File: src/rtl/arb_pkg.sv
// Shared types and helpers for the register arbiter slice.
// RR_ARB_EN selects round-robin arbitration; fixed priority otherwise.
package arb_pkg;
  typedef enum logic {IDLE = 1'b0, WRITE = 1'b1} arb_state_t;

  function automatic int idx_w(input int n);
    return (n > 1) ? $clog2(n) : 1;
  endfunction
endpackage

File: src/rtl/rr_pick.sv
// Combinational winner search over level requests.
// RR_ARB_EN: rotate search from ptr; otherwise lowest set index wins.
module rr_pick
  import arb_pkg::*;
#(
  parameter  int N  = 4,
  localparam int IW = idx_w(N)
) (
  input  logic [N-1:0]  req,
`ifdef RR_ARB_EN
  input  logic [IW-1:0] ptr,
`endif
  output logic [IW-1:0] win,
  output logic          any_req
);

`ifdef RR_ARB_EN
  int idx;
  always_comb begin
    win     = '0;
    any_req = 1'b0;
    idx     = 0;
    for (int k = 0; k < N; k++) begin
      // explicit wrap so non-power-of-two N never indexes past N-1
      idx = int'(ptr) + k;
      if (idx >= N) idx = idx - N;
      if (!any_req && req[idx]) begin
        any_req = 1'b1;
        win     = IW'(idx);
      end
    end
  end
`else
  always_comb begin
    win     = '0;
    any_req = |req;
    for (int k = N - 1; k >= 0; k--)
      if (req[k]) win = IW'(k);
  end
`endif

endmodule

File: src/rtl/rr_reg_arbiter.sv
// Shared W-bit register written by one of N requesters per grant.
// RR_ARB_EN enables round-robin; default build is fixed priority.
module rr_reg_arbiter
  import arb_pkg::*;
#(
  parameter  int N  = 4,
  parameter  int W  = 8,
  localparam int IW = idx_w(N)
) (
  input  logic            CLK,
  input  logic            CLRN,
  input  logic [N-1:0]    REQ,
  input  logic [N*W-1:0]  DATA_IN,
  output logic [N-1:0]    GNT,
  output logic [W-1:0]    Q,
  output logic [IW-1:0]   OWNER,
  output logic            BUSY
);

  arb_state_t           state, state_nxt;
  logic [IW-1:0]        sel, win;
  logic                 any_req, en;
  logic [N-1:0][W-1:0]  data_arr;
  logic [W-1:0]         d;

  assign data_arr = DATA_IN;
  assign d        = data_arr[sel];

`ifdef RR_ARB_EN
  logic [IW-1:0] ptr;
  rr_pick #(.N(N)) u_pick (.req(REQ), .ptr(ptr), .win(win), .any_req(any_req));
`else
  rr_pick #(.N(N)) u_pick (.req(REQ), .win(win), .any_req(any_req));
`endif

  always_comb begin
    state_nxt = state;
    en        = 1'b0;
    case (state)
      IDLE:    if (any_req) state_nxt = WRITE;
      WRITE: begin
        en        = 1'b1;
        state_nxt = IDLE;
      end
      default: state_nxt = IDLE;
    endcase
  end

  always_ff @(posedge CLK) begin
    if (!CLRN) begin
      state <= IDLE;
      sel   <= '0;
      Q     <= '0;
      OWNER <= '0;
`ifdef RR_ARB_EN
      ptr   <= '0;
`endif
    end else begin
      state <= state_nxt;
      // sel frozen for the whole WRITE cycle
      if (state == IDLE && any_req) sel <= win;
      if (en) begin
        Q     <= d;
        OWNER <= sel;
`ifdef RR_ARB_EN
        ptr   <= (sel == IW'(N - 1)) ? '0 : sel + IW'(1);
`endif
      end
    end
  end

  // outputs decode registered state only
  assign BUSY = (state == WRITE);
  assign GNT  = BUSY ? (N'(1) << sel) : '0;

endmodule

File: config.mk
export PLATFORM = asap7
export DESIGN_NAME = rr_reg_arbiter
export DESIGN_NICKNAME = d
export VERILOG_FILES = /design/src/rtl/arb_pkg.sv /design/src/rtl/rr_pick.sv /design/src/rtl/rr_reg_arbiter.sv
export SDC_FILE = /design/constraint.sdc
export NUM_CORES = 1
export LEC_CHECK = 0
export BUFFER_PORTS_ARGS = -buffer_cell BUFx2_ASAP7_75t_R
export CORE_ASPECT_RATIO = 0.9
export CORE_MARGIN = 1
export CORE_UTILIZATION = 30
export CORNER = TC
export CTS_CLUSTER_SIZE = 24
export DETAILED_ROUTE_END_ITERATION = 10
export SKIP_LAST_GASP = 1
export SLEW_MARGIN = 20
export SYNTH_ARGS = -nofsm -noshare
export SYNTH_HDL_FRONTEND = slang
export SYNTH_HIERARCHICAL = 1
export SYNTH_MINIMUM_KEEP_SIZE = 0
export SYNTH_SLANG_ARGS = --single-unit
File: constraint.sdc
# times in ps, capacitances in fF
create_clock -name CLK -period 173 [get_ports CLK]
set_input_delay 8.65 -clock CLK [delete_from_list [all_inputs] [get_ports CLK]]
set_output_delay 8.65 -clock CLK [all_outputs]
set_load 5 [all_outputs]
Word level (Yosys, flattened, before mapping)
Index checks and enable logic that the tools add are counted.
{"block": "op_classes", "order_cmp": 1, "shift": 1, "n_mux": 10, "n_bitwise": 1, "reduce_logical": 2}
{"operator": "binary-select mux 8 bit (select 2 bit)", "n": 1}
{"operator": "two-way mux 2 bit", "n": 4}
{"operator": "two-way mux 8 bit", "n": 1}
{"operator": "two-way mux 4 bit", "n": 1}
{"operator": "OR reduction 4 bit", "n": 1}
{"operator": "left shift 1 x 2 -> 4 bit, first input constant", "n": 1}
{"operator": "less-than comparator 2 x 3 -> 1 bit, second input constant", "n": 1}
{"operator": "two-way mux 1 bit", "n": 2}
{"operator": "one-hot mux 1 bit (2 select lines)", "n": 1}
{"operator": "logical AND 1 bit", "n": 1}
{"operator": "inverter 1 bit", "n": 1}
{"block": "word_totals", "reg_bits": 13, "inputBits": 38, "output_inout_bits": 15, "wordCells": 19}

Logic depth before layout (Yosys ltp)
Gate-level depths: netlist of run 1.
{"block": "depth", "word_depth": 4, "depth_mapped": 4, "depth_no_buf": 4}

Cells and area by module
Netlist of run 1, hierarchy kept.
{"module": "rr_reg_arbiter", "n_inst": 1, "cells_per_inst": 98, "area_per_inst_um2": 11.737, "seq_area_each_um2": 3.791}
{"module": "rr_pick", "n_inst": 1, "cells_per_inst": 6, "area_per_inst_um2": 0.554, "seq_area_each_um2": 0.000}

Worst setup path before layout of run 1
OpenSTA, ideal clock, no wires.
{"block": "synth_path", "kind": "reg2reg", "from": "reg sel[0]", "to": "reg Q[0]", "setup_time_ps": 20.3, "t_arrival_ps": 157.3, "required_time_ps": 152.7, "path_slack_ps": -4.5, "stages_incl_launch_ff": 5, "n_path_buf": 1, "synth_period_minus_slack_ps": 177.5, "path_cell_list": "DFFHQNx1 -> INVx2 -> BUFx6f -> AO21x1 -> AO221x2"}
{"block": "synth_via", "elab_chain_cells": 2}
{"item": "start: declaration", "line": "rr_reg_arbiter.sv:21", "source": "logic [IW-1:0] sel, win;"}
{"item": "start signal: assignment", "line": "rr_reg_arbiter.sv:61", "source": "if (state == IDLE && any_req) sel <= win;"}
{"item": "binary-select mux 8 bit (select 2 bit)", "line": "rr_reg_arbiter.sv:27", "source": "assign d = data_arr[sel];"}
{"item": "two-way mux 8 bit (implied by the code)", "line": "rr_reg_arbiter.sv:27"}
{"item": "end signal: assignment", "line": "rr_reg_arbiter.sv:53", "source": "Q <= '0;"}
{"item": "end signal: assignment", "line": "rr_reg_arbiter.sv:63", "source": "Q <= d;"}
{"item": "end: declaration", "line": "rr_reg_arbiter.sv:15", "source": "output logic [W-1:0] Q,"}
Every way passes these cells. The select of a mux whose other input is x is not followed.
A chain may end at the register's enable or synchronous reset.

Worst setup path after layout of run 1
{"block": "layout_path", "from": "reg state (netlist: BUSY)", "to": "out GNT[0]"}
{"block": "layout_via", "elab_chain_cells": 1}
{"item": "start: declaration", "line": "rr_reg_arbiter.sv:20", "source": "arb_state_t state, state_nxt;"}
{"item": "start signal: assignment", "line": "rr_reg_arbiter.sv:59", "source": "state <= state_nxt;"}
{"item": "two-way mux 4 bit", "line": "rr_reg_arbiter.sv:74", "source": "assign GNT = BUSY ? (N'(1) << sel) : '0;"}
{"item": "end: declaration", "line": "rr_reg_arbiter.sv:14", "source": "output logic [N-1:0] GNT,"}
Every way passes these cells.

==> impl_summary.log, run 1 <==
INFO  metric seqPwrFrac = 0.366
INFO  metric dp_hpwl = ~250 µm
INFO  metric finalSetupViolCount = 13
INFO  metric synth_area_leaders = DFFHQNx1_ASAP7_75t_R, AND2x2_ASAP7_75t_R, AO21x1_ASAP7_75t_R
INFO  metric drt_first_iter_violations = 15
INFO  metric cts_buffer_count = 3
INFO  metric ctsHtreeMaxLevel = 1
INFO  metric ctsRootBufferMaster = BUFx2_ASAP7_75t_R
INFO  metric preCtsSetupSlack = -6.938 ps
INFO  metric cp_slowest_cell = DFFHQNx1_ASAP7_75t_R
INFO  metric starting_density = 0.3090
INFO  metric synth_async_sr_flop_share = 0
INFO  metric area_fraction_of_the_dominant_cell_type_after_synthesis = 0.3084
INFO  metric rsz0062_at_grt = yes
INFO  metric synth_most_common_cell = AND2x2_ASAP7_75t_R
INFO  metric worst-setup-path-type = reg2out
INFO  metric worst_slack = -32.02 ps
INFO  metric critical_path.most_common_cell = BUFx3_ASAP7_75t_R
INFO  metric power.static_leakage = between 15 and 20 nW
INFO  metric place_area = approximately 17 µm²
INFO  metric floorplan_die_area = 70.59 µm²
INFO  metric cts.sink_count = 13
INFO  metric ys_ff_latch = 13
INFO  metric slew_headroom = 0.8316
INFO  metric sequential_area_share_after_synthesis = 0.3084
INFO  metric slowest_delay = roughly 56 ps
INFO  metric layout-drive-gt1-share = 0.6353
INFO  metric critical_path_required = about 160 ps
INFO  metric fp.coreArea = ~40 µm²
INFO  metric clk_transition_reported_paths = 23 ps
INFO  metric chipHeight = 8.071 µm
INFO  metric groute.usage.overall = 0.05876
INFO  metric average_routed_wire_per_standard_cell = around 1.5 µm
INFO  metric synth.lib_cells_used.distinct = 20
INFO  metric failing_checks = negative setup slack
INFO  metric timing.final.max_slew_violations = 0
INFO  metric syn-num-nets = 142
INFO  metric finalWeightedCongestion = 0.4728
INFO  metric cts.path.max_buffers = 2
INFO  metric actual_transition_at_the_worst_max_transition_pin = 53.89 ps
INFO  metric worst-path-max-fanout = 5
INFO  metric finalHoldViolations = 0
INFO  metric min_period_over_period = 1.185
INFO  metric cell_internal_pwr = 0.1944 mW
INFO  metric maxCapViolations = 0
INFO  metric critical_path.startpoint_type = register
INFO  metric sw_frac_of_total = 0.3078
INFO  metric synth_top_cell_by_area = DFFHQNx1_ASAP7_75t_R
INFO  metric globalRoute.totalOverflow = 0
INFO  metric post_route_minimum_period = ~210 ps
INFO  metric numPortBuffers = 52
INFO  metric number_of_nets_at_the_end_of_the_flow = 209
INFO  metric total_switching_power = 0.08646 mW
INFO  metric grt_max_degree = 18
INFO  metric clk_latency = about 40 ps
INFO  metric finalClockSkew = roughly 1.6 ps
INFO  metric power.combinational.fraction = 0.446
INFO  metric crit_chain = BUFx3, INVx4, BUFx6f, AND3x1, BUFx3
INFO  metric route.detailed.drc = 0
INFO  metric syn_inst = between 100 and 150
INFO  metric reg_to_reg_slack_setup = -31 ps
INFO  metric io_pins = between 50 and 60
INFO  metric drt_pre_antenna_iters = 3
INFO  metric syn2layout_area_growth = 62.51%
INFO  metric cell_types_with_the_highest_counts_after_synthesis = AND2x2_ASAP7_75t_R, AO21x1_ASAP7_75t_R, DFFHQNx1_ASAP7_75t_R
INFO  metric drt_wl_total = 317 µm
INFO  metric routed-via-count = around 1.2k
INFO  metric global_route_wire_length_before_repair = between 500 and 600 µm
INFO  metric p_clk_frac = 0.188
INFO  metric run_status = complete, but fails checks
INFO  metric netlist_area_before_placement = about 12 µm²
INFO  metric critical_path_arrival = about 200 ps
INFO  metric max-vdd-ir-drop = roughly 3.5 mV
INFO  metric post_route_standard_cell_area_excluding_fillers = between 15 and 20 µm²
INFO  metric core.rowCount = 22
INFO  metric number_of_inserted_diodes = 0
INFO  metric achievable_freq = roughly 4900 MHz
INFO  metric setup_total_negative_slack = -314.8 ps
INFO  metric synth_flop_cell = DFFHQNx1_ASAP7_75t_R
INFO  metric postRouteAntennaNets = 0
INFO  metric worst_setup_path_end_kind = output port
INFO  metric ys.warnings.count = 33
INFO  metric grt_pass1_vias = between 1k and 1.5k
INFO  metric cp_top_family = buffers and inverters
INFO  metric cts_tree = done
INFO  metric crit_buf_inv = 4
INFO  metric post_drt_via_cell_ratio = around 5.4
INFO  metric die_width = just under 9 µm
INFO  metric min-delay-path-class = in2reg
INFO  metric syn_avg_cell_area = between 0.1 and 0.15 µm²
INFO  metric p_per_area = between 10000 and 15000 nW/µm²
-- power groups by stage --
stage	Combinational, mW	Clock, mW	Sequential [mW]
3_3_place_gp	0.0991	0	0.107
4_1_cts	0.122	0.0549	0.103
6_report	0.125	0.0528	0.103
3_5_place_dp	0.100	0	0.107
5_1_grt	0.130	0.0576	0.103
2_1_floorplan	0.0716	0	0.106
-- timing repair --
item	4_1_cts	5_1_grt
setup endpoints to repair	13	15
pin swaps	15	2
gates resized for setup	27	3
hold buffers	0	0
setup buffers	9	1
endpoints found under the hold margin	0	0
-- area by class of cell --
type                            instances  area, µm²
Sequential cell                        13      3.791
Fill cell                             233      19.80
Multi-Input combinational cell         70      7.815
Clock buffer                            4     0.2916
Tap cell                               44      1.283
Inverter                               14     0.6853
Timing Repair Buffer                   69      6.109
-- layout by cell type (no fill, tap or decap), types with 4 or more instances in the layout --
cell                   n
AND2x2_ASAP7_75t_R     5
AND2x4_ASAP7_75t_R    13
AND3x1_ASAP7_75t_R    11
AO21x1_ASAP7_75t_R    16
AO221x2_ASAP7_75t_R    7
BUFx2_ASAP7_75t_R     51
BUFx3_ASAP7_75t_R     13
BUFx6f_ASAP7_75t_R     7
DFFHQNx1_ASAP7_75t_R  13
INVx1_ASAP7_75t_R     12
NAND2x1_ASAP7_75t_R    4
OA211x2_ASAP7_75t_R    4
-- final timing paths --
check | end | cells after the start | start
worst max-delay path | GNT[0] | 5 | BUSY$_SDFF_PP0_
worst min-delay path | Q[6]$_SDFFE_PN0P_ | 3 | DATA_IN[14]
worst max register to register | Q[5]$_SDFFE_PN0P_ | 6 | sel[0]$_SDFFE_PN0P_
worst min register to register | OWNER[1]$_SDFFE_PN0P_ | 2 | OWNER[1]$_SDFFE_PN0P_
-- per-layer routing --
metal,global-route usage,wire length (µm)
M4,0.02392,30
M5,0.03563,27
M7,0,0
M2,0.1189,125
M3,0.1111,133
M6,0,0
-- worst reg2reg max path: stages (launching register included) --
cell and delay [ps]:
DFFHQNx1_ASAP7_75t_R 59, BUFx3_ASAP7_75t_R 28, BUFx6f_ASAP7_75t_R 20, BUFx12f_ASAP7_75t_R 19, AND2x4_ASAP7_75t_R 23, AO21x1_ASAP7_75t_R 21
AO221x2_ASAP7_75t_R 33
-- cell families (layout without fill, tap and decap cells) --
family                 Yosys count  in the layout  synth area share
AND/OR/NAND/NOR                 40             40            0.2966
AO/OA/AOI/OAI                   30             30            0.2728
buffers and inverters           21             87            0.1222
flip-flops                      13             13            0.3084
-- metrics by stage --
step / util / power [mW] / std cells / hold WS, ps
floorplan: - / 0.1776 / 104 / 35.06
global placement: 0.4355 / 0.2060 / 200 / 53.83
detailed placement: 0.4355 / 0.2072 / 200 / 54.21
CTS: 0.4949 / 0.2802 / 213 / 4.184
global route: 0.5022 / 0.2909 / 214 / 4.442
finish: 0.5022 / 0.2809 / 214 / 6.227
-- state kept, by name, indices dropped and copies added, names as in the netlist --
signal / count
OWNER: 2
Q: 8
BUSY: 1
sel: 2
Power figures use the tool's default switching activity.
==> run 2, diff against run 1 <==
- ABC_AREA: default -> 1
- CELL_PAD_IN_SITES_DETAIL_PLACEMENT: default -> 1
- CELL_PAD_IN_SITES_GLOBAL_PLACEMENT: default -> 1
- PLACE_DENSITY: default -> 0.69
==> run 2 against run 1 <==
Net effect: the run still ends with negative setup slack unresolved; sequential power barely moved; critical path depth fell by 1; sequential share of layout area fell by 1.3 points; worst setup slack improved by 7.4 ps; synthesized cell count rose by 27%; area after synthesis rose by 27%; count of clock-buffer cells in the layout did not move; global-route usage barely moved; critical path type unchanged.
==> impl_summary.log, run 2 <==
INFO  metric worst-path-max-fanout = 3
INFO  metric m2Wirelength = approximately 120 µm
INFO  metric global_route_wire_length_before_repair = roughly 600 µm
INFO  metric critical_path.startpoint_type = register
INFO  metric total_power_consumption_of_the_routed_design = just under 0.3 mW
INFO  metric ctsHtreeMaxLevel = 1
INFO  metric critical_path_required = 164 ps
INFO  metric max_flop_register = Q
INFO  metric synth_most_common_cell = NOR2x1_ASAP7_75t_R
INFO  metric core.rowCount = 25
INFO  metric die_width = approximately 9.6 µm
INFO  metric groute.usage.overall = 0.05842
INFO  metric worst_slack = -24.61 ps
INFO  metric failing_checks = negative setup slack
INFO  metric cts_tree = done
INFO  metric worst-setup-path-type = reg2out
INFO  metric worst_setup_path_end_kind = output port
INFO  metric grt_pass1_vias = about 1.4k
INFO  metric place_area = 19.86 µm²
INFO  metric timing.final.max_slew_violations = 0
INFO  metric globalRoute.totalOverflow = 0
INFO  metric area_fraction_of_the_dominant_cell_type_after_synthesis = 0.2434
INFO  metric clk_transition_reported_paths = 26 ps
INFO  metric syn-num-nets = 170
INFO  metric number_of_inserted_diodes = 0
INFO  metric finalClockSkew = 3.283 ps
INFO  metric synth_flop_cell = DFFHQNx1_ASAP7_75t_R
INFO  metric rsz0062_at_grt = yes
INFO  metric number_of_nets_at_the_end_of_the_flow = 235
INFO  metric syn_inst = ~130
INFO  metric achievable_freq = between 5000 and 6000 MHz
INFO  metric io_pins = 53
INFO  metric critical_path_arrival = 189 ps
INFO  metric power.static_leakage = approximately 18 nW
INFO  metric actual_transition_at_the_worst_max_transition_pin = roughly 56 ps
INFO  metric slew_headroom = 0.8241
INFO  metric cell_types_with_the_highest_counts_after_synthesis = NOR2x1_ASAP7_75t_R, NAND2x1_ASAP7_75t_R, AOI21x1_ASAP7_75t_R
INFO  metric sequential_area_share_after_synthesis = 0.2434
INFO  metric final_common_cell = BUFx2_ASAP7_75t_R
INFO  metric sequential_cell_area = around 3.8 µm²
INFO  metric syn_avg_cell_area = roughly 0.12 µm²
INFO  metric floorplan_die_area = between 80 and 90 µm²
INFO  metric finalWeightedCongestion = about 0.48
INFO  metric synth_top_cell_by_area = DFFHQNx1_ASAP7_75t_R
INFO  metric fillCellCount = 357
INFO  metric biggest_registers_after_layout = Q x8, OWNER x2, sel x2
INFO  metric post_route_standard_cell_area_excluding_fillers = 21.40 µm²
INFO  metric cts.path.max_buffers = 2
INFO  metric routed-via-count = about 1.3k
INFO  metric m4_length = 18 µm
INFO  metric drt_wl_total = about 380 µm
INFO  metric min-delay-path-class = in2reg
INFO  metric route.detailed.drc = 0
INFO  metric numPortBuffers = 52
INFO  metric p_per_area = 13700 nW/µm²
INFO  metric max_ffs_per_register = 8
INFO  metric drt_first_iter_violations = 12
INFO  metric layout-drive-gt1-share = 0.4388
INFO  metric run_status = complete, but fails checks
INFO  metric netlist_area_before_placement = 15.57 µm²
INFO  metric synth_area_leaders = DFFHQNx1_ASAP7_75t_R, NOR2x1_ASAP7_75t_R, AOI21x1_ASAP7_75t_R
INFO  metric postRouteAntennaNets = 0
INFO  metric cts_buffer_count = 3
INFO  metric finalSetupViolCount = 15
INFO  metric finalHoldViolations = 0
INFO  metric clk_latency = around 42 ps
INFO  metric most-common-layout-cells = BUFx2_ASAP7_75t_R, NOR2x1_ASAP7_75t_R, NAND2x1_ASAP7_75t_R, AOI21x1_ASAP7_75t_R
INFO  metric average_routed_wire_per_standard_cell = roughly 1.6 µm
INFO  metric m3WireLength = ~200 µm
INFO  metric reg_to_reg_slack_setup = -18 ps
INFO  metric ys.warnings.count = 33
INFO  metric max-vdd-ir-drop = ~3.6 mV
INFO  metric starting_density = 0.3051
INFO  metric cts.sink_count = 13
INFO  metric min_period_over_period = 1.142
INFO  metric syn2layout_area_growth = 37.46%
INFO  metric chipHeight = roughly 9 µm
INFO  metric ys_ff_latch = 13
INFO  metric maxCapViolations = 0
INFO  metric grt_max_degree = 13
INFO  metric post_route_minimum_period = 197.6 ps
INFO  metric fp.coreArea = a little over 50 µm²
INFO  metric dp_hpwl = approximately 310 µm
INFO  metric drt_pre_antenna_iters = 2
INFO  metric multi_input_comb_area = roughly 9.3 µm²
INFO  metric synth.lib_cells_used.distinct = 20
INFO  metric post_drt_via_cell_ratio = about 5.2
INFO  metric synth_async_sr_flop_share = 0
INFO  metric ctsRootBufferMaster = BUFx2_ASAP7_75t_R
run 2: changes by cell type in the layout (fill, tap and decap cells not counted), sizes merged:
cell	delta
OA21	+1
INV	+6
AO221	-8
AOI21	+16
BUF	-3
AND2	-18
OAI21	+8
OR3	+1
OA211	-3
AND3	-7
AO21	-6
NOR2	+26
OR4	-1
NAND2	+14
run 2: layout make-up:
class / count / share of cell area
multi-input combinational: 93 / 0.4332
timing repair buffer: 66 / 0.2520
timing repair inverter: 2 / 0.008856
inverter: 18 / 0.04700
clock buffer: 4 / 0.01362
sequential: 13 / 0.1771
tap: 50 / 0.06812
run 2: critical path, cell delays in order (launching register included):
cell and delay (ps):
DFFHQNx1_ASAP7_75t_R 61, BUFx6f_ASAP7_75t_R 28, INVx11_ASAP7_75t_R 9, AND3x1_ASAP7_75t_R 24, BUFx3_ASAP7_75t_R 23
run 2: worst paths after layout:
kind,start,to,cells after the start
worst min register to register,Q[3]$_SDFFE_PN0P_,Q[3]$_SDFFE_PN0P_,2
worst min-delay path,DATA_IN[11],Q[3]$_SDFFE_PN0P_,5
worst max-delay path,sel[0]$_SDFFE_PN0P_,GNT[3],4
worst max register to register,sel[0]$_SDFFE_PN0P_,Q[7]$_SDFFE_PN0P_,7
run 2: where the power goes:
group / switching (mW) / internal (mW) / leakage, nW
Combinational: 0.0796 / 0.0579 / 14.7
Clock: 0.0289 / 0.0235 / 0.273
Sequential: 0.00442 / 0.0990 / 2.94
run 2: metal layers:
metal / vias up / part of all wire / GRT usage
M3: 60 / 0.53 / 0.1241
M4: 43 / 0.047 / 0.01638
M5: 0 / 0.11 / 0.03980
M1: 543 / - / -
M2: 638 / 0.31 / 0.1037
M6: 0 / 0 / 0
M7: - / 0 / 0
run 2: kinds of logic after synthesis:
family	synth area share
simple gates	0.3240
buf+inv	0.1685
flops	0.2434
compound gates	0.2640
run 2: stage by stage:
stage | TNS, ps | hold slack (ps) | setup WS (ps) | util | cells
floorplan | -36.91 | 11.21 | -5.053 | - | 132
global placement | -101.4 | 37.88 | -14.21 | 0.3891 | 233
detailed placement | -133.9 | 38.17 | -17.11 | 0.3891 | 233
CTS | -241.9 | 4.127 | -22.85 | 0.4180 | 246
global route | -334.2 | 3.552 | -31.38 | 0.4194 | 246
finish | -231.5 | 3.571 | -24.61 | 0.4194 | 246
run 2: what timing repair did:
action	4_1_cts	5_1_grt
hold buffers	1	0
pin swaps	0	4
resized for setup	16	4
endpoints found under the setup margin	14	15
gates cloned	2	0
endpoints found under the hold margin	3	0
setup buffers	6	1
